The PDK used here is IHP SG13G2 with a modified .lib file: the timing, capacitance and power values were changed, while the .lef, .gds and wire RC files are unchanged. All results below are for the modified .lib, and differ from what the original PDK gives.

--- src/rtl/usb_tx_arbiter_if.sv ---
// Handshake and data bundle between the two requesters, the USB byte writer
// and the arbiter.
interface usb_tx_arbiter_if;
   logic       req0;
   logic [4:0] len0;
   logic [7:0] rdata0;
   logic       req1;
   logic [4:0] len1;
   logic [7:0] rdata1;
   logic [4:0] rd_addr;
   logic [1:0] grant;
   logic [1:0] done;
   logic [7:0] wr_data;
   logic       wr_new;
   logic       wr_done;
   logic       busy;
   logic       err;

   modport master (
      input  req0, len0, rdata0,
      input  req1, len1, rdata1,
      input  wr_done,
      output rd_addr, grant, done,
      output wr_data, wr_new,
      output busy, err
   );

   modport slave (
      output req0, len0, rdata0,
      output req1, len1, rdata1,
      output wr_done,
      input  rd_addr, grant, done,
      input  wr_data, wr_new,
      input  busy, err
   );
endinterface

--- src/rtl/usb_tx_arbiter.sv ---
// Round-robin framer sharing one USB byte writer between two requesters.
// Frame: SYNC, header {src,00,len}, payload, 8-bit sum of header+payload.
module usb_tx_arbiter #(
   parameter logic [7:0] SYNC_BYTE = 8'hA5,
   parameter int         TIMEOUT   = 1000
) (
   input logic             clk,
   input logic             reset,
   usb_tx_arbiter_if.master bus
);

   typedef enum logic [1:0] {
      S_IDLE,
      S_ISSUE,
      S_WAIT
   } state_t;

   typedef enum logic [1:0] {
      P_SYNC,
      P_HDR,
      P_PAY,
      P_SUM
   } phase_t;

   localparam logic [15:0] TMAX = 16'(TIMEOUT - 1);

   state_t      state, state_n;
   phase_t      phase, phase_n;
   logic [1:0]  grant, grant_n;
   logic        src, src_n;
   logic        last, last_n;
   logic [4:0]  len_q, len_n;
   logic [4:0]  addr, addr_n;
   logic [7:0]  csum, csum_n;
   logic [15:0] cnt, cnt_n;
   logic [7:0]  byte_out;
   logic        sel;
   logic        done_c, err_c;

   always_ff @(posedge clk) begin
      if (reset) begin
         state <= S_IDLE;
         phase <= P_SYNC;
         grant <= '0;
         src   <= 1'b0;
         last  <= 1'b1;
         len_q <= '0;
         addr  <= '0;
         csum  <= '0;
         cnt   <= '0;
      end else begin
         state <= state_n;
         phase <= phase_n;
         grant <= grant_n;
         src   <= src_n;
         last  <= last_n;
         len_q <= len_n;
         addr  <= addr_n;
         csum  <= csum_n;
         cnt   <= cnt_n;
      end
   end

   // Same byte is rebuilt in WAIT to fold it into the checksum.
   always_comb begin
      byte_out = SYNC_BYTE;
      unique case (phase)
         P_SYNC: byte_out = SYNC_BYTE;
         P_HDR:  byte_out = {src, 2'b00, len_q};
         P_PAY:  byte_out = src ? bus.rdata1 : bus.rdata0;
         P_SUM:  byte_out = csum;
      endcase
   end

   assign sel = (bus.req0 & bus.req1) ? ~last : bus.req1;

   always_comb begin
      state_n = state;
      phase_n = phase;
      grant_n = grant;
      src_n   = src;
      last_n  = last;
      len_n   = len_q;
      addr_n  = addr;
      csum_n  = csum;
      cnt_n   = cnt;
      done_c  = 1'b0;
      err_c   = 1'b0;
      unique case (state)
         S_IDLE: begin
            if (bus.req0 | bus.req1) begin
               src_n   = sel;
               grant_n = sel ? 2'b10 : 2'b01;
               len_n   = sel ? bus.len1 : bus.len0;
               addr_n  = '0;
               csum_n  = '0;
               phase_n = P_SYNC;
               state_n = S_ISSUE;
            end
         end
         S_ISSUE: begin
            cnt_n   = '0;
            state_n = S_WAIT;
         end
         S_WAIT: begin
            cnt_n = cnt + 16'd1;
            if (bus.wr_done) begin
               state_n = S_ISSUE;
               if (phase == P_HDR || phase == P_PAY)
                  csum_n = csum + byte_out;
               unique case (phase)
                  P_SYNC: phase_n = P_HDR;
                  P_HDR:  phase_n = (len_q == 5'd0) ? P_SUM : P_PAY;
                  P_PAY: begin
                     addr_n = addr + 5'd1;
                     if (addr == len_q - 5'd1)
                        phase_n = P_SUM;
                  end
                  P_SUM: begin
                     done_c  = 1'b1;
                     last_n  = src;
                     grant_n = '0;
                     state_n = S_IDLE;
                  end
               endcase
            end else if (cnt == TMAX) begin
               err_c   = 1'b1;
               last_n  = src;
               grant_n = '0;
               state_n = S_IDLE;
            end
         end
         default: state_n = S_IDLE;
      endcase
   end

   assign bus.wr_new  = (state == S_ISSUE);
   assign bus.wr_data = bus.wr_new ? byte_out : 8'h00;
   assign bus.busy    = (state != S_IDLE);
   assign bus.grant   = grant;
   assign bus.rd_addr = addr;
   assign bus.done    = done_c ? grant : 2'b00;
   assign bus.err     = err_c;

endmodule

--- src/flat_wrapper.sv ---
// flat-port wrapper written by rule: the top's interface ports become plain ports
module usb_tx_arbiter_flat 
#(
   parameter logic [7:0] SYNC_BYTE = 8'hA5,
   parameter int         TIMEOUT   = 1000
)
  (clk, reset, bus_req0, bus_len0, bus_rdata0, bus_req1, bus_len1, bus_rdata1, bus_wr_done, bus_rd_addr, bus_grant, bus_done, bus_wr_data, bus_wr_new, bus_busy, bus_err);
  usb_tx_arbiter_if bus_i ();
  input logic clk;
  input logic reset;
  input wire logic [$bits(bus_i.req0)-1:0] bus_req0;
  input wire logic [$bits(bus_i.len0)-1:0] bus_len0;
  input wire logic [$bits(bus_i.rdata0)-1:0] bus_rdata0;
  input wire logic [$bits(bus_i.req1)-1:0] bus_req1;
  input wire logic [$bits(bus_i.len1)-1:0] bus_len1;
  input wire logic [$bits(bus_i.rdata1)-1:0] bus_rdata1;
  input wire logic [$bits(bus_i.wr_done)-1:0] bus_wr_done;
  output wire logic [$bits(bus_i.rd_addr)-1:0] bus_rd_addr;
  output wire logic [$bits(bus_i.grant)-1:0] bus_grant;
  output wire logic [$bits(bus_i.done)-1:0] bus_done;
  output wire logic [$bits(bus_i.wr_data)-1:0] bus_wr_data;
  output wire logic [$bits(bus_i.wr_new)-1:0] bus_wr_new;
  output wire logic [$bits(bus_i.busy)-1:0] bus_busy;
  output wire logic [$bits(bus_i.err)-1:0] bus_err;
  assign bus_i.req0 = bus_req0;
  assign bus_i.len0 = bus_len0;
  assign bus_i.rdata0 = bus_rdata0;
  assign bus_i.req1 = bus_req1;
  assign bus_i.len1 = bus_len1;
  assign bus_i.rdata1 = bus_rdata1;
  assign bus_i.wr_done = bus_wr_done;
  assign bus_rd_addr = bus_i.rd_addr;
  assign bus_grant = bus_i.grant;
  assign bus_done = bus_i.done;
  assign bus_wr_data = bus_i.wr_data;
  assign bus_wr_new = bus_i.wr_new;
  assign bus_busy = bus_i.busy;
  assign bus_err = bus_i.err;
  usb_tx_arbiter #(.SYNC_BYTE(SYNC_BYTE), .TIMEOUT(TIMEOUT)) u_core (.clk(clk), .reset(reset), .bus(bus_i));
endmodule
--- config.mk ---
export PLATFORM = ihp-sg13g2
export DESIGN_NAME = usb_tx_arbiter_flat
export DESIGN_NICKNAME = d
export VERILOG_FILES = /design/src/rtl/usb_tx_arbiter_if.sv /design/src/rtl/usb_tx_arbiter.sv /design/src/flat_wrapper.sv
export SDC_FILE = /design/constraint.sdc
export NUM_CORES = 1
export LEC_CHECK = 0
export ABC_AREA = 1
export BUFFER_PORTS_ARGS = -buffer_cell sg13g2_buf_1
export CAP_MARGIN = 20
export CORE_MARGIN = 30
export CORE_UTILIZATION = 45
export DETAILED_ROUTE_END_ITERATION = 12
export LIB_FILES = /design/modified/sg13g2_stdcell_typ_1p20V_25C.lib
export PLACE_DENSITY = 0.67
export SYNTH_ARGS = -nofsm -noshare
export SYNTH_HDL_FRONTEND = slang
export SYNTH_SLANG_ARGS = --single-unit
--- constraint.sdc ---
create_clock -name clk -period 2.3 [get_ports clk]
set_clock_uncertainty 0.1 [all_clocks]
set_input_delay 0.23 -clock clk [delete_from_list [all_inputs] [get_ports clk]]
set_output_delay 0.23 -clock clk [all_outputs]
set_load 0.02 [all_outputs]
--- ihp-sg13g2_excerpts/config.mk ---
# Some lines of ihp-sg13g2/config.mk
# The design's config.mk overrides what is set with ?=.
export DONT_USE_CELLS += \
sg13g2_lgcp_1 \
sg13g2_sighold \
sg13g2_slgcp_1 \
sg13g2_dfrbp_2
export IO_PLACER_V ?= Metal2
export IO_PLACER_H ?= Metal3
export MIN_ROUTING_LAYER    ?= Metal2
export MAX_ROUTING_LAYER    ?= Metal5
--- ihp-sg13g2_excerpts/tech.lef ---
# Some lines of ihp-sg13g2/lef/sg13g2_tech.lef
LAYER Metal2
  TYPE ROUTING ;
  DIRECTION VERTICAL ;
  PITCH 0.48 ;
  WIDTH 0.20 ;
END Metal2
LAYER Metal3
  TYPE ROUTING ;
  DIRECTION HORIZONTAL ;
  PITCH 0.42 ;
  WIDTH 0.20 ;
END Metal3
LAYER Metal4
  TYPE ROUTING ;
  DIRECTION VERTICAL ;
  PITCH 0.48 ;
  WIDTH 0.20 ;
END Metal4
LAYER Metal5
  TYPE ROUTING ;
  DIRECTION HORIZONTAL ;
  PITCH 0.42 ;
  WIDTH 0.20 ;
END Metal5
# Some lines of ihp-sg13g2/lef/sg13g2_stdcell.lef
SITE CoreSite
  CLASS CORE ;
  SIZE 0.48 BY 3.78 ;
END CoreSite
--- ihp-sg13g2_excerpts/setRC.tcl ---
# Some lines of ihp-sg13g2/setRC.tcl
# kohm/um and pF/um, for estimates until the routed wires are extracted.
set_layer_rc -layer Metal2 -resistance 2.53519E-03 -capacitance 1.69121E-04
set_layer_rc -layer Metal3 -resistance 1.54329E-03 -capacitance 1.82832E-04
set_layer_rc -layer Metal4 -resistance 6.31424E-04 -capacitance 1.66454E-04
set_layer_rc -layer Metal5 -resistance 6.84051E-04 -capacitance 8.57431E-05
set_wire_rc -signal -resistance 2.07259E-03 -capacitance 1.73072E-04
set_wire_rc -clock -resistance 2.48603E-03 -capacitance 1.44812E-04
--- ihp-sg13g2_excerpts/modified/cells.lib ---
/* Modified .lib (not the original IHP SG13G2 values) */
/* Excerpt of the modified library that the flow read. It holds, for a selection of cell families,
   the type with the most total area after synthesis of run 1. It also covers part of the worst
   setup path after layout of run 1. Some of that path's arcs have their delay table, with only the
   index points near the path's slews and loads. Of an arc's conditions, only those that set its
   delay on the path are kept. Further tables are examples, with their first few index points only.
   Other cells, attributes and tables are omitted. */
/* /design/modified/sg13g2_stdcell_typ_1p20V_25C.lib (modified) */
library (sg13g2_stdcell_typ_1p20V_25C) {
  delay_model : table_lookup;
  capacitive_load_unit (1,pf);
  leakage_power_unit : "1pW";
  time_unit : "1ns";
  voltage_unit : "1V";
  nom_voltage : 1.2;
  power_lut_template (POWER_7x7ds1) {
    variable_1 : input_transition_time;
    variable_2 : total_output_net_capacitance;
  }
  lu_table_template (TIMING_DELAY_7x7ds1) {
    variable_1 : input_net_transition;
    variable_2 : total_output_net_capacitance;
  }
  power_lut_template (passive_POWER_7x1ds1) {
    variable_1 : input_transition_time;
  }
  cell (sg13g2_a21oi_1) {
    area : 9.072;
    cell_leakage_power : 73.2653;
    pin (Y) {
      direction : "output";
      function : "!((A1*A2)+B1)";
      timing () {
        related_pin : "A1";
        timing_sense : negative_unate;
        timing_type : combinational;
        cell_rise (TIMING_DELAY_7x7ds1) {
          index_1 ("0.0186, 0.0966, 0.174");
          index_2 ("0.001, 0.0234");
          values ( \
            "0.0614524, 0.234101", \
            "0.0951686, 0.276622", \
            "0.113625, 0.312372" \
          );
        }
      }
      internal_power () {
        related_pin : "B1";
        rise_power (POWER_7x7ds1) {
          index_1 ("0.0186, 0.0966");
          index_2 ("0.001, 0.0234, 0.039");
          values ( \
            "0.00315284, 0.00378189, 0.00372386", \
            "0.00306927, 0.00343201, 0.00349954" \
          );
        }
      }
    }
    pin (A1) {
      direction : "input";
      capacitance : 0.00298378;
    }
    pin (A2) {
      direction : "input";
      capacitance : 0.003019;
    }
    pin (B1) {
      direction : "input";
      capacitance : 0.00284951;
    }
  }
  cell (sg13g2_buf_2) {
    area : 9.072;
    pin (X) {
      direction : "output";
      function : "A";
      timing () {
        related_pin : "A";
        timing_sense : positive_unate;
        timing_type : combinational;
        cell_fall (TIMING_DELAY_7x7ds1) {
          index_1 ("0.0186, 0.0966, 0.174, 0.3294");
          index_2 ("0.001, 0.0468");
          values ( \
            "0.0647106, 0.129922", \
            "0.103168, 0.169758", \
            "0.128453, 0.197061", \
            "0.164124, 0.237776" \
          );
        }
      }
    }
    pin (A) {
      direction : "input";
      capacitance : 0.00220018;
    }
  }
  cell (sg13g2_buf_8) {
    area : 23.5872;
    cell_leakage_power : 761.959;
    pin (X) {
      direction : "output";
      function : "A";
    }
    pin (A) {
      direction : "input";
      capacitance : 0.00719526;
    }
  }
  cell (sg13g2_dfrbpq_1) {
    area : 48.9888;
    cell_leakage_power : 515.621;
    pin (Q) {
      direction : "output";
      function : "IQ";
      timing () {
        related_pin : "CLK";
        timing_sense : non_unate;
        timing_type : rising_edge;
        cell_rise (TIMING_DELAY_7x7ds1) {
          index_1 ("0.0186, 0.0966");
          index_2 ("0.0234, 0.039, 0.0648");
          values ( \
            "0.206047, 0.246331, 0.31317", \
            "0.241523, 0.281915, 0.348421" \
          );
        }
      }
    }
    pin (CLK) {
      direction : "input";
      capacitance : 0.0026312;
      internal_power () {
        rise_power (passive_POWER_7x1ds1) {
          index_1 ("0.0186, 0.0966, 0.174");
          values ( \
            "0.00905838, 0.00874161, 0.00876326" \
          );
        }
      }
    }
    pin (D) {
      direction : "input";
      capacitance : 0.00134864;
    }
    pin (RESET_B) {
      direction : "input";
      capacitance : 0.00483233;
    }
    ff (IQ,IQN) {
      clear : "RESET_B'";
      clocked_on : "CLK";
      next_state : "D";
    }
  }
  cell (sg13g2_inv_1) {
    area : 5.4432;
    cell_leakage_power : 59.853;
    pin (Y) {
      direction : "output";
      function : "!(A)";
      timing () {
        related_pin : "A";
        timing_sense : negative_unate;
        timing_type : combinational;
        cell_rise (TIMING_DELAY_7x7ds1) {
          index_1 ("0.0186, 0.0966, 0.174");
          index_2 ("0.001, 0.0234, 0.039");
          values ( \
            "0.0211816, 0.0874438, 0.131981", \
            "0.0410284, 0.1312, 0.177512", \
            "0.0509431, 0.165861, 0.217574" \
          );
        }
      }
    }
    pin (A) {
      direction : "input";
      capacitance : 0.0025807;
    }
  }
  cell (sg13g2_mux2_1) {
    area : 18.144;
    cell_leakage_power : 165.047;
    pin (X) {
      direction : "output";
      function : "(!S*A0)+(S*A1)";
      timing () {
        related_pin : "A0";
        timing_sense : positive_unate;
        timing_type : combinational;
        cell_rise (TIMING_DELAY_7x7ds1) {
          index_1 ("0.0186, 0.0966");
          index_2 ("0.001, 0.0234");
          values ( \
            "0.0902045, 0.170837", \
            "0.130753, 0.211765" \
          );
        }
      }
    }
    pin (A0) {
      direction : "input";
      capacitance : 0.00264152;
    }
    pin (A1) {
      direction : "input";
      capacitance : 0.00274038;
    }
    pin (S) {
      direction : "input";
      capacitance : 0.00479779;
    }
  }
  cell (sg13g2_nand2_1) {
    area : 7.2576;
    cell_leakage_power : 63.3716;
    pin (Y) {
      direction : "output";
      function : "!(A*B)";
    }
    pin (A) {
      direction : "input";
      capacitance : 0.00256848;
    }
    pin (B) {
      direction : "input";
      capacitance : 0.00265053;
    }
  }
  cell (sg13g2_nand2_2) {
    area : 10.8864;
    pin (Y) {
      direction : "output";
      function : "!(A*B)";
      timing () {
        related_pin : "A";
        timing_sense : negative_unate;
        timing_type : combinational;
        cell_fall (TIMING_DELAY_7x7ds1) {
          index_1 ("0.0966, 0.174");
          index_2 ("0.001, 0.0468");
          values ( \
            "0.0759162, 0.265021", \
            "0.0943167, 0.321115" \
          );
        }
      }
    }
    pin (A) {
      direction : "input";
      capacitance : 0.00497654;
    }
    pin (B) {
      direction : "input";
      capacitance : 0.00508469;
    }
  }
  cell (sg13g2_nor2_1) {
    area : 7.2576;
    cell_leakage_power : 107.801;
    pin (Y) {
      direction : "output";
      function : "!(A+B)";
      internal_power () {
        related_pin : "B";
        rise_power (POWER_7x7ds1) {
          index_1 ("0.0186, 0.0966");
          index_2 ("0.001, 0.0234, 0.039");
          values ( \
            "0.00197527, 0.00234472, 0.00234694", \
            "0.0019015, 0.00212074, 0.00215215" \
          );
        }
      }
    }
    pin (A) {
      direction : "input";
      capacitance : 0.00310149;
    }
    pin (B) {
      direction : "input";
      capacitance : 0.00297744;
    }
  }
  cell (sg13g2_nor2b_1) {
    area : 9.072;
    pin (Y) {
      direction : "output";
      function : "!(A+!B_N)";
      timing () {
        related_pin : "A";
        timing_sense : negative_unate;
        timing_type : combinational;
        cell_fall (TIMING_DELAY_7x7ds1) {
          index_1 ("0.0186, 0.0966");
          index_2 ("0.001, 0.0234");
          values ( \
            "0.0251446, 0.0847694", \
            "0.0495411, 0.137756" \
          );
        }
      }
    }
    pin (A) {
      direction : "input";
      capacitance : 0.00298195;
    }
    pin (B_N) {
      direction : "input";
      capacitance : 0.00231125;
    }
  }
  cell (sg13g2_o21ai_1) {
    area : 9.072;
    cell_leakage_power : 91.1808;
    pin (Y) {
      direction : "output";
      function : "!((A1+A2)*B1)";
      timing () {
        related_pin : "A1";
        timing_sense : negative_unate;
        timing_type : combinational;
        cell_rise (TIMING_DELAY_7x7ds1) {
          index_1 ("0.0186, 0.0966");
          index_2 ("0.001, 0.0234, 0.039");
          values ( \
            "0.082215, 0.275061, 0.40711", \
            "0.117278, 0.314919, 0.447317" \
          );
        }
      }
    }
    pin (A1) {
      direction : "input";
      capacitance : 0.00273096;
    }
    pin (A2) {
      direction : "input";
      capacitance : 0.00270589;
    }
    pin (B1) {
      direction : "input";
      capacitance : 0.0025998;
    }
  }
  cell (sg13g2_tiehi) {
    area : 7.2576;
    cell_leakage_power : 34.8397;
    pin (L_HI) {
      direction : "output";
      function : "1";
    }
  }
  cell (sg13g2_xnor2_1) {
    area : 14.5152;
    cell_leakage_power : 249.302;
    pin (Y) {
      direction : "output";
      function : "!(A^B)";
      timing () {
        related_pin : "B";
        timing_sense : positive_unate;
        timing_type : combinational;
        when : "A";
        cell_fall (TIMING_DELAY_7x7ds1) {
          index_1 ("0.0186, 0.0966");
          index_2 ("0.001, 0.0234, 0.039");
          values ( \
            "0.0769757, 0.174613, 0.242689", \
            "0.111235, 0.211454, 0.279765" \
          );
        }
      }
    }
    pin (A) {
      direction : "input";
      capacitance : 0.00517205;
    }
    pin (B) {
      direction : "input";
      capacitance : 0.00468125;
    }
  }
}
The following results are with the modified .lib, not the original.
The excerpt's cells in the synthesized netlist of run 1
{ "synth_cells_by_type": {"columns": ["lib_cell", "n", "area_um2"], "rows": [
  ["dfrbpq_1", 42, 2057.5],
  ["a21oi_1", 50, 453.6],
  ["nor2_1", 62, 450.0],
  ["inv_1", 57, 310.3],
  ["o21ai_1", 19, 172.4],
  ["nor2b_1", 18, 163.3],
  ["xnor2_1", 11, 159.7],
  ["buf_8", 4, 94.3],
  ["nand2_1", 12, 87.1],
  ["nand2_2", 5, 54.4],
  ["mux2_1", 1, 18.1],
  ["tiehi", 1, 7.3],
  ["types not in the excerpt (16)", 97, 997.7],
  ["total", 379, 5025.6]
]} }

Worst setup path after layout of run 1, arc by arc
Loads are pin plus wire capacitance. Wire resistance can move a delay away from a plain table lookup.
{ "layout_launch": {"path_type": "reg-to-reg", "launch_clock_arrival_ns": 0.2314} }
{ "layout_path_arcs": {"columns": ["lib_cell", "pins", "edge_in_out", "wire_delay_in_ns", "input_slew_ns", "fanout", "load_cap_pF", "arc_delay_ns"], "rows": [
  ["dfrbpq_1", "CLK -> Q", "rise -> rise", 0.0000, 0.0446, 7, 0.0371, 0.2529],
  ["nand2_2", "A -> Y", "rise -> fall", 0.0006, 0.1446, 5, 0.0202, 0.1762],
  ["buf_2", "A -> X", "fall -> fall", 0.0003, 0.1388, 2, 0.0156, 0.1385],
  ["nor3_2", "C -> Y", "fall -> rise", 0.0002, 0.0417, 2, 0.0120, 0.1190],
  ["nor2_2", "A -> Y", "rise -> fall", 0.0002, 0.1257, 2, 0.0128, 0.0916],
  ["xnor2_1", "B -> Y", "fall -> rise", 0.0001, 0.0655, 2, 0.0077, 0.1130],
  ["nor2b_2", "B_N -> Y", "rise -> rise", 0.0001, 0.1074, 2, 0.0111, 0.1725],
  ["nor2b_2", "A -> Y", "rise -> fall", 0.0001, 0.0864, 2, 0.0126, 0.0654],
  ["nor2b_2", "A -> Y", "fall -> rise", 0.0002, 0.0441, 2, 0.0101, 0.0754],
  ["nor2b_2", "A -> Y", "rise -> fall", 0.0000, 0.0705, 2, 0.0116, 0.0574],
  ["nor2b_2", "A -> Y", "fall -> rise", 0.0001, 0.0409, 2, 0.0129, 0.0840],
  ["nor2b_2", "A -> Y", "rise -> fall", 0.0002, 0.0821, 2, 0.0099, 0.0584],
  ["nor2b_2", "A -> Y", "fall -> rise", 0.0001, 0.0386, 2, 0.0123, 0.0811],
  ["nor2b_2", "A -> Y", "rise -> fall", 0.0001, 0.0790, 2, 0.0101, 0.0578],
  ["nor2b_2", "A -> Y", "fall -> rise", 0.0001, 0.0387, 2, 0.0080, 0.0661],
  ["nor2b_1", "A -> Y", "rise -> fall", 0.0001, 0.0604, 1, 0.0057, 0.0539],
  ["xnor2_1", "B -> Y", "fall -> fall", 0.0000, 0.0365, 1, 0.0037, 0.0968],
  ["nor2b_1", "A -> Y", "fall -> rise", 0.0000, 0.0501, 1, 0.0040, 0.0722],
  ["nor2b_1", "A -> Y", "rise -> fall", 0.0000, 0.0641, 1, 0.0034, 0.0476],
  ["nor2b_1", "A -> Y", "fall -> rise", 0.0000, 0.0305, 1, 0.0038, 0.0641]
]} }
{ "layout_capture": {"t_arrival_ns": 2.1779, "t_required_ns": 2.3219, "path_slack_ns": 0.1439} }

The following results are with the modified .lib, not the original.
==> flow_metrics.py, run 1 <==
metrics = {
    "worst_setup_path": {
        "cp.required_ps": 2320,
        "cp.arrival_ps": 2180,
        "start_kind": "register",
        "worstSetupStartpoint": "u_core.phase[1]$_SDFFE_PP0P_",
        "endpoint_kind": "register",
        "path_max_fanout": 7,
        "crit_type": "register to register",
        "reg2reg_depth": 19,
        "r2r_end": "u_core.csum[7]$_SDFFE_PP0P_",
        "r2r_slack_ps": 140,
        "r2r_start": "u_core.phase[1]$_SDFFE_PP0P_",
        "cp-endpoint": "u_core.csum[7]$_SDFFE_PP0P_",
    },
    "final_layout": {
        "final_util_pct": 54.7,
        "multi_input_area_sq_um": 2460,
        "num_antenna_cells": 0,
        "syn_to_final_growth_pct": 16.9,
        "nFillCells": 660,
        "final_area_sq_um": 5870,
        "regArea_sq_um": 2060,
        "drive_gt1_share_pct": 8.87,
        "layout.nets": 523,
    },
    "grt": {
        "grtUsageTotal_pct": 4.98,
        "grt_pass1_wl_um": 15900,
        "grt_overflow": 0,
        "grt_max_degree": 9,
        "grt_pass1_vias": 2567,
        "antenna_found_initial": 0,
    },
    "clocking": {
        "clockBufferDepth": 2,
        "cts_tree": "built",
        "numCtsBuffers": 9,
        "clkLatencyLatePin_ps": 230,
        "cts_hold_buf": 0,
        "cts_sinks": 42,
        "path_clk_slew_ps": 50,
        "cts_max_level": 3,
        "clockRootBuffer": "buf_4",
    },
    "logic_synthesis": {
        "synth_area_per_cell_sq_um": 13.3,
        "ys.warnings.count": 1,
        "yosys.area_share.simple_pct": 29.2,
        "synth_xor_area_share_pct": 4.04,
        "synth_top_area_share_pct": 40.9,
        "synth-compound-area-share_pct": 14.8,
        "ys_seq_elements": 42,
        "yosysTopAreaCell": "dfrbpq_1",
        "synthTopCellsByArea": "dfrbpq_1 41%, a21oi_1 9.0%, nor2_1 9.0%",
        "synth_comb_area_leader": "simple AND/OR/NAND/NOR gates",
        "synth_mux_area_share_pct": 0.361,
        "netlist_instances": 379,
        "yosysUniqueCellTypes": 28,
        "syn_area_sq_um": 5030,
        "seq_area_frac_synth_pct": 40.9,
        "synth_flop_cell": "dfrbpq_1",
        "yosysMostFrequentCell": "nor2_1",
        "synth_commonest_cells": "62 x nor2_1, 57 x inv_1, 50 x a21oi_1",
    },
    "floorplan": {
        "die_area_sq_um": 27400,
        "rows": 27,
        "die_x_um": 166,
        "die_y_um": 166,
        "initial_core_util_pct": 46.8,
        "taps": 0,
        "io_pins": 51,
        "core_sq_um": 10700,
    },
    "timing": {
        "finalHoldViolations": 0,
        "drv_fanout": 0,
        "fin_ws_ps": 144,
        "period_needed_ps": 2160,
        "relSlewSlack_pct": 87.4,
        "setup-violations-final": 0,
        "period_share_pct": 93.7,
        "tightest_slew_ps": 316,
        "max_freq_mhz": 464,
        "timing.final.max_slew_violations": 0,
    },
    "power_and_ir_drop": {
        "peakVddDrop_v": 0.00274,
        "power.density_nw_per_um2": 269,
        "leakagePower_nw": 218,
        "power.total_mw": 1.58,
    },
    "outcome": {
        "status": "finished clean",
    },
    "place": {
        "place_congestion": 0.504,
        "place_hpwl_um": 8340,
        "placed_cell_area_sq_um": 5610,
        "portBuffers": 50,
        "dp_slack_ps": 142,
    },
    "detailed_routing": {
        "first_iter_violations": 124,
        "drc": 0,
        "vias_per_cell": 5.28,
        "wl_metal4_um": 244,
        "wl_per_cell_um": 20.5,
        "vias": 2619,
        "ant_nets": 0,
        "wl_metal3_um": 3900,
        "wl_metal2_um": 6040,
        "drt_wl_total_um": 10200,
        "dr.pass1.iters": 4,
    },
    "worst_hold_path": {
        "worst_hold_path_type": "primary input to register",
        "min_path_cells": 2,
        "hp-start": "reset",
    },
    "job": {
        "maxCapViolCount": 0,
    },
}
## metrics by stage
step           TNS, ps  hold slack, ps  instances
2_1_floorplan        0             188        420
3_3_place_gp         0             210        472
3_5_place_dp         0             215        472
4_1_cts              0             120        487
5_1_grt          -2.03             126        496
6_report             0             130        496
## how the worst min path moves through the flow
stage                                  endpoint  slack [ps]
6_report       u_core.bus.grant[0]$_SDFFE_PP0P_         130
5_1_grt        u_core.bus.grant[0]$_SDFFE_PP0P_         130
4_1_cts        u_core.bus.grant[0]$_SDFFE_PP0P_         120
3_5_place_dp         u_core.cnt[0]$_SDFFE_PP0P_         210
3_3_place_gp         u_core.cnt[0]$_SDFFE_PP0P_         210
2_1_floorplan        u_core.cnt[0]$_SDFFE_PP0P_         190
## layout by cell type (no fill, tap or decap)
cell | synthesis | final
nor2b_1 | 18 | 18
inv_8 | 1 | 1
inv_2 | 3 | 3
buf_2 | 0 | 1
nand3_1 | 6 | 6
inv_1 | 57 | 63
nand2_1 | 12 | 11
a21oi_1 | 50 | 49
o21ai_1 | 19 | 19
buf_1 | 6 | 73
nand3b_1 | 1 | 1
nor2_1 | 62 | 61
dfrbpq_1 | 42 | 41
xnor2_1 | 11 | 11
dfrbpq_2 | 0 | 1
buf_4 | 2 | 9
nor2b_2 | 13 | 13
nand2b_1 | 2 | 2
xor2_1 | 3 | 3
tiehi | 1 | 42
nor4_1 | 3 | 3
a21oi_2 | 0 | 1
nand2_2 | 5 | 6
nor3_2 | 0 | 2
nor3_1 | 40 | 38
nor2_2 | 6 | 7
a21o_1 | 2 | 2
mux2_1 | 1 | 1
a221oi_1 | 1 | 1
a22oi_1 | 7 | 7
## layer usage
layer   vias to the layer above  part of all wire [%]  GRT usage [%]
Metal1                     1440                     -              -
Metal2                     1130                    59           13.7
Metal3                       49                    38           6.98
Metal4                        0                   2.4              0
Metal5                        -                     0              0
## what timing repair did
item,4_1_cts,5_1_grt
setup endpoints to repair,0,4
gates resized for setup,0,6
setup buffers,0,9
## power by group
part	switching (mW)	internal [mW]
sequential	0.0313	0.850
clock	0.156	0.146
combinational	0.239	0.154
total	0.427	1.15
## cell families after synthesis
family          count (synthesis)
flops                          42
simple gates                  168
other cells                     1
xor+xnor                       14
mux                             1
buf+inv                        74
compound gates                 79
## registers in the layout, summed over array words and instances (netlist names)
register,cells
u_core.bus.rd_addr,5
u_core.len_q,5
u_core.csum,8
u_core.cnt,16
u_core.state,2
u_core.src,1
u_core.last,1
u_core.phase,2
u_core.bus.grant,2
## critical path, stage by stage (launching register included)
cell and delay, ps:
dfrbpq_1 250, nand2_2 180, buf_2 140, nor3_2 120, nor2_2 90, xnor2_1 110, nor2b_2 170, nor2b_2 70
nor2b_2 80, nor2b_2 60, nor2b_2 80, nor2b_2 60, nor2b_2 80, nor2b_2 60, nor2b_2 70, nor2b_1 50
xnor2_1 100, nor2b_1 70, nor2b_1 50, nor2b_1 60
## final cells by class
type                    instances  share of cell area [%]
clock inverters                 6                   0.556
tie cells                      42                    5.19
inverters                      61                    5.96
flip-flops and latches         42                    35.1
clock buffers                   9                    2.22
multi-input cells             262                    41.8
repair buffers                 74                    9.18
Note: power is estimated with default switching activity, not from simulation.
==> run 2: changes to the inputs <==
--- a/config.mk
+++ b/config.mk
@@ -13,6 +13,7 @@
 export DETAILED_ROUTE_END_ITERATION = 12
 export LIB_FILES = /design/modified/sg13g2_stdcell_typ_1p20V_25C.lib
 export PLACE_DENSITY = 0.67
+export SETUP_SLACK_MARGIN = 0.3
 export SYNTH_ARGS = -nofsm -noshare
 export SYNTH_HDL_FRONTEND = slang
 export SYNTH_SLANG_ARGS = --single-unit
The following results are with the modified .lib, not the original.
==> run 2 against run 1 <==
Against the previous run:
- final cell count rose by 17%
- cell area rose by 14%
- clock power rose by 2%
- utilization rose by 7.7 points
- largest cell class unchanged
- non-clock buffer count rose by 84
- critical endpoint is now u_core.cnt[2]$_SDFFE_PP0P_
- sequential cell count did not move
- routed wire length rose by 21%
- sequential share of layout area fell by 4.2 points
- combinational power rose by 15%
- die area did not move
- global-route usage rose by 0.66 points
==> flow_metrics.py, run 2 (synthesis gave the netlist of run 1 again) <==
metrics = {
    "timing": {
        "fin_ws_ps": 82.9,
        "period_needed_ps": 2220,
        "timing.final.max_slew_violations": 0,
        "fin_setup_tns_ps": 0,
        "finalHoldViolations": 0,
        "drv_fanout": 0,
        "tightest_slew_ps": 314,
        "relSlewSlack_pct": 87.5,
        "setup-violations-final": 0,
        "period_share_pct": 96.4,
        "max_freq_mhz": 451,
        "rsz0062_at_grt": "true",
    },
    "worst_hold_path": {
        "hp-start": "reset",
        "worst_hold_path_type": "primary input to register",
        "min_path_cells": 2,
        "min_to": "u_core.bus.grant[0]$_SDFFE_PP0P_",
    },
    "final_layout": {
        "final_cells": 580,
        "regArea_sq_um": 2070,
        "largest-register": "u_core.cnt",
        "final_cell_mix": "147 x buf_1, 60 x inv_1, 57 x nor2_1",
        "multi_input_area_sq_um": 2620,
        "nFillCells": 603,
        "drive_gt1_share_pct": 15.5,
        "final_common_cell": "buf_1",
        "reg.largest.list": "u_core.cnt x16, u_core.csum x8",
        "layout.nets": 607,
        "largest_reg_flops": 16,
        "syn_to_final_growth_pct": 33.3,
        "num_antenna_cells": 0,
    },
    "worst_setup_path": {
        "r2r_start": "u_core.cnt[1]$_SDFFE_PP0P_",
        "endpoint_kind": "register",
        "r2r_end": "u_core.cnt[2]$_SDFFE_PP0P_",
        "reg2reg_depth": 24,
        "crit_type": "register to register",
        "start_kind": "register",
        "path_max_fanout": 3,
        "cp.required_ps": 2320,
        "cp.arrival_ps": 2230,
        "r2r_slack_ps": 80,
    },
    "clocking": {
        "cts_max_level": 3,
        "numCtsBuffers": 9,
        "cts_hold_buf": 0,
        "cts_sinks": 42,
        "path_clk_slew_ps": 50,
        "clockBufferDepth": 2,
        "clkLatencyLatePin_ps": 240,
        "clockRootBuffer": "buf_4",
        "cts_tree": "built",
    },
    "detailed_routing": {
        "wl_per_cell_um": 21.2,
        "ant_nets": 0,
        "vias_per_cell": 5.29,
        "vias": 3070,
        "first_iter_violations": 146,
        "drc": 0,
        "drt_wl_total_um": 12300,
        "dr.pass1.iters": 4,
    },
    "grt": {
        "grt_overflow": 0,
        "grtUsageTotal_pct": 5.64,
        "antenna_found_initial": 0,
        "grt_pass1_vias": 2855,
        "grt_max_degree": 9,
        "grt_pass1_wl_um": 18100,
    },
    "job": {
        "maxCapViolCount": 0,
    },
    "power_and_ir_drop": {
        "p_switching_mw": 0.459,
        "p_clk_share_pct": 18.8,
        "power.density_nw_per_um2": 244,
        "pwr-share-seq_pct": 53.7,
        "comb_power_share_pct": 27.5,
        "leakagePower_nw": 200,
        "intPower_mw": 1.18,
        "p_sw_share_pct": 28.0,
        "peakVddDrop_v": 0.00347,
    },
    "outcome": {
        "status": "finished clean",
    },
    "place": {
        "dp_slack_ps": 142,
        "dp.cells": 472,
        "place_congestion": 0.504,
        "place_hpwl_um": 8340,
        "portBuffers": 50,
    },
    "floorplan": {
        "die_y_um": 166,
        "io_pins": 51,
        "rows": 27,
        "core_sq_um": 10700,
        "die_area_sq_um": 27400,
        "die_x_um": 166,
        "taps": 0,
        "initial_core_util_pct": 46.8,
    },
}
==> run 2: area by class of cell <==
type	instances	share of cell area [%]
inverters	61	5.42
tie cells	42	4.55
flip-flops and latches	42	30.9
clock inverters	6	0.488
multi-input cells	262	39.1
repair buffers	158	17.6
clock buffers	9	1.95
==> run 2: timing repair <==
| action | 4_1_cts | 5_1_grt |
|---|---|---|
| setup endpoints to repair | 4 | 14 |
| setup buffers | 74 | 19 |
| resized for setup | 10 | 45 |
| pin swaps | 9 | 18 |
==> run 2: metrics by stage <==
step                      hold slack [ps]  total power [mW]  util (%)  area (sq um)
after CTS                             120              1.61      59.2          6350
after global routing                  126              1.73      62.4          6700
after floorplan                       188              1.19         -          5320
after global placement                210              1.27      52.3          5610
final                                 129              1.64      62.4          6700
after detailed placement              215              1.28      52.3          5610
==> run 2: critical path, stage by stage, from the launching register on <==
cell      delay [ps]
dfrbpq_2         190
nand2_2          110
buf_1             90
buf_1             60
buf_1             60
buf_1             70
buf_1             70
buf_1             60
buf_1             60
buf_1             70
buf_1             70
buf_1             70
buf_1             80
buf_1             70
buf_1             70
buf_2             80
buf_2             80
buf_1             60
buf_1             70
buf_2             80
buf_1             70
buf_2             80
nor2_2            90
a21oi_2           70
nor3_2           110
==> run 2: worst max path at each step <==
stage,from,endpoint,slack (ps),cells after the start
floorplan,u_core.src$_SDFFE_PP0P_,u_core.csum[7]$_SDFFE_PP0P_,430,21
global placement,u_core.phase[0]$_SDFFE_PP0P_,u_core.csum[7]$_SDFFE_PP0P_,200,21
detailed placement,u_core.phase[0]$_SDFFE_PP0P_,u_core.csum[7]$_SDFFE_PP0P_,140,19
CTS,u_core.phase[0]$_SDFFE_PP0P_,u_core.csum[7]$_SDFFE_PP0P_,290,20
global route,u_core.cnt[1]$_SDFFE_PP0P_,u_core.cnt[15]$_SDFFE_PP0P_,7,16
finish,u_core.cnt[1]$_SDFFE_PP0P_,u_core.cnt[2]$_SDFFE_PP0P_,80,24
==> run 2: layer usage <==
metal	global-route usage [%]	wire, um	up-vias
Metal2	16.1	7340	1337
Metal3	7.38	4350	120
Metal4	0.0958	624	0
Metal5	0	0	-
Metal1	-	-	1613
==> run 2: power by group through the flow <==
stage | clock [mW] | combinational [mW] | sequential, mW
after floorplan | 0 | 0.314 | 0.880
after global placement | 0 | 0.378 | 0.890
after detailed placement | 0 | 0.384 | 0.891
after CTS | 0.317 | 0.411 | 0.880
after global routing | 0.342 | 0.500 | 0.883
final | 0.307 | 0.451 | 0.880
==> run 3: changes to the inputs <==
--- a/config.mk
+++ b/config.mk
@@ -5,14 +5,13 @@
 export SDC_FILE = /design/constraint.sdc
 export NUM_CORES = 1
 export LEC_CHECK = 0
-export ABC_AREA = 1
 export BUFFER_PORTS_ARGS = -buffer_cell sg13g2_buf_1
 export CAP_MARGIN = 20
 export CORE_MARGIN = 30
 export CORE_UTILIZATION = 45
 export DETAILED_ROUTE_END_ITERATION = 12
 export LIB_FILES = /design/modified/sg13g2_stdcell_typ_1p20V_25C.lib
-export PLACE_DENSITY = 0.67
+export PLACE_DENSITY = 0.66
 export SETUP_SLACK_MARGIN = 0.3
 export SYNTH_ARGS = -nofsm -noshare
 export SYNTH_HDL_FRONTEND = slang
The following results are with the modified .lib, not the original.
==> run 3 against run 2 <==
Against the previous run:
- total power decreased by 17%
- die area increased by 8.3%
- combinational power decreased by 56%
- synthesized cell count increased by 7.9%
- first-iteration DRC count increased by 35%
- final cell count decreased by 5.2%
==> flow_metrics.py, run 3 <==
metrics = {
    "place": {
        "portBuffers": 50,
        "dp.cells": 496,
        "dp_slack_ps": 64.8,
        "place_hpwl_um": 9780,
        "place_congestion": 0.547,
    },
    "worst_setup_path": {
        "cp.required_ps": 2310,
        "r2r_slack_ps": 150,
        "endpoint_kind": "register",
        "crit_type": "register to register",
        "start_kind": "register",
        "path_max_fanout": 4,
        "cp.arrival_ps": 2170,
    },
    "clocking": {
        "cts_max_level": 3,
        "path_clk_slew_ps": 50,
        "cts_sinks": 42,
        "cts_hold_buf": 0,
        "clockBufferDepth": 2,
        "numCtsBuffers": 9,
        "cts_tree": "built",
        "clockRootBuffer": "buf_4",
        "clkLatencyLatePin_ps": 250,
    },
    "detailed_routing": {
        "ant_nets": 0,
        "vias_per_cell": 5.84,
        "drc": 0,
        "first_iter_violations": 197,
        "wl_metal4_um": 517,
        "dr.pass1.iters": 4,
        "wl_metal2_um": 6750,
        "wl_metal3_um": 5490,
        "wl_per_cell_um": 23.2,
        "drt_wl_total_um": 12800,
        "vias": 3211,
    },
    "logic_synthesis": {
        "netlist_instances": 409,
        "synth_commonest_cells": "42 x dfrbpq_1, 40 x nor2_1, 32 x nand2_1",
        "seq_area_frac_synth_pct": 36.2,
        "synthTopCellsByArea": "dfrbpq_1 36%, mux2_1 6.1%, nor2_1 5.1%",
        "ys.warnings.count": 1,
        "yosysUniqueCellTypes": 35,
        "yosysTopAreaCell": "dfrbpq_1",
        "synth_top_area_share_pct": 36.2,
        "yosysMostFrequentCell": "dfrbpq_1",
        "synth_area_per_cell_sq_um": 13.9,
        "syn_area_sq_um": 5690,
        "ys_seq_elements": 42,
        "synth_flop_cell": "dfrbpq_1",
    },
    "timing": {
        "fin_setup_tns_ps": 0,
        "timing.final.max_slew_violations": 0,
        "fin_ws_ps": 145,
        "finalHoldViolations": 0,
        "rsz0062_at_grt": "true",
        "setup-violations-final": 0,
        "relSlewSlack_pct": 80.8,
        "period_needed_ps": 2150,
        "tightest_slew_ps": 481,
        "max_freq_mhz": 464,
        "drv_fanout": 0,
        "period_share_pct": 93.7,
    },
    "floorplan": {
        "io_pins": 51,
        "die_y_um": 172,
        "taps": 0,
        "rows": 29,
        "initial_core_util_pct": 46.4,
        "die_area_sq_um": 29700,
        "die_x_um": 172,
        "core_sq_um": 12300,
    },
    "final_layout": {
        "layout.nets": 577,
        "syn_to_final_growth_pct": 18.5,
        "largest_reg_flops": 16,
        "final_cells": 550,
        "drive_gt1_share_pct": 8.18,
        "final_common_cell": "buf_1",
        "final_cell_mix": "112 x buf_1, 42 x tiehi, 38 x nor2_1",
        "reg.largest.list": "u_core.cnt x16, u_core.csum x8",
        "final_util_pct": 55.0,
        "nFillCells": 730,
        "largest-register": "u_core.cnt",
        "num_antenna_cells": 0,
    },
    "grt": {
        "antenna_found_initial": 0,
        "grt_pass1_vias": 3174,
        "grt_overflow": 0,
        "grtUsageTotal_pct": 5.84,
        "grt_max_degree": 9,
        "grt_pass1_wl_um": 19800,
    },
    "power_and_ir_drop": {
        "leakagePower_nw": 247,
        "power.density_nw_per_um2": 202,
        "peakVddDrop_v": 0.00314,
        "power.total_mw": 1.36,
    },
    "worst_hold_path": {
        "worst_hold_path_type": "primary input to register",
    },
    "outcome": {
        "status": "finished clean",
    },
    "job": {
        "maxCapViolCount": 0,
    },
}
-- run 3: cell types whose count changed in the layout (fill, tap and decap cells not counted), sizes merged, moves of 10 or more --
cell | before | now
nor3 | 40 | 30
nor2b | 31 | 14
nand2b | 2 | 19
buf | 167 | 132
nand2 | 17 | 33
a21oi | 50 | 29
inv | 67 | 23
nor2 | 68 | 41
o21ai | 19 | 29
mux2 | 1 | 19
-- run 3: layout make-up --
| type | instances | area, sq um | share of cell area (%) |
|---|---|---|---|
| Sequential cell | 42 | 2070 | 30.7 |
| Tie cell | 42 | 305 | 4.52 |
| Clock inverter | 6 | 32.7 | 0.485 |
| Clock buffer | 9 | 131 | 1.94 |
| Timing Repair Buffer | 123 | 913 | 13.5 |
| Multi-Input combinational cell | 311 | 3200 | 47.4 |
| Inverter | 17 | 92.5 | 1.37 |
-- run 3: critical path: stages, from the launching register on --
cell and delay, ps:
dfrbpq_2 190, mux2_1 200, nand2b_2 180, a221oi_1 230, o21ai_1 160, a221oi_1 240
buf_2 160, o21ai_1 100, buf_1 110, a21o_1 150, o21ai_1 60, nand3b_1 140
-- run 3: final timing paths --
path,cells past startpoint,start,endpoint
worst max-delay path,11,u_core.src$_SDFFE_PP0P_,u_core.csum[5]$_SDFFE_PP0P_
worst min-delay path,2,reset,u_core.csum[2]$_SDFFE_PP0P_
worst max register to register,11,u_core.src$_SDFFE_PP0P_,u_core.csum[5]$_SDFFE_PP0P_
worst min register to register,2,u_core.bus.grant[0]$_SDFFE_PP0P_,u_core.bus.grant[0]$_SDFFE_PP0P_
-- run 3: layer usage --
layer	track usage [%]	vias up	share of wire, %
Metal1	-	1666	-
Metal2	15.2	1432	53
Metal3	8.85	113	43
Metal4	0.108	0	4.1
Metal5	0	-	0
-- run 3: repair_timing --
action,in CTS,in global routing
gates resized for setup,9,10
setup buffers,22,17
setup endpoints to repair,7,12
pin swaps,13,13
-- run 3: stage by stage --
stage | cell area [sq um] | hold WS [ps]
5_1_grt | 6740 | 98.5
4_1_cts | 6580 | 90.7
3_5_place_dp | 6200 | 242
3_3_place_gp | 6200 | 234
2_1_floorplan | 5990 | 211
6_report | 6740 | 103
-- run 3: cell families (layout without fill, tap and decap cells) --
| group | after synthesis | count (layout) | share of synthesized area (%) |
|---|---|---|---|
| other cells | 1 | 42 | 0.128 |
| compound gates | 86 | 86 | 15.4 |
| xor+xnor | 13 | 13 | 3.32 |
| mux | 19 | 19 | 6.06 |
| simple gates | 193 | 193 | 30.3 |
| buf+inv | 55 | 155 | 8.58 |
| flops | 42 | 42 | 36.2 |
-- run 3: report_power, final --
part / internal (mW) / switching (mW)
sequential: 0.826 / 0.0130
clock: 0.147 / 0.178
combinational: 0.0785 / 0.119
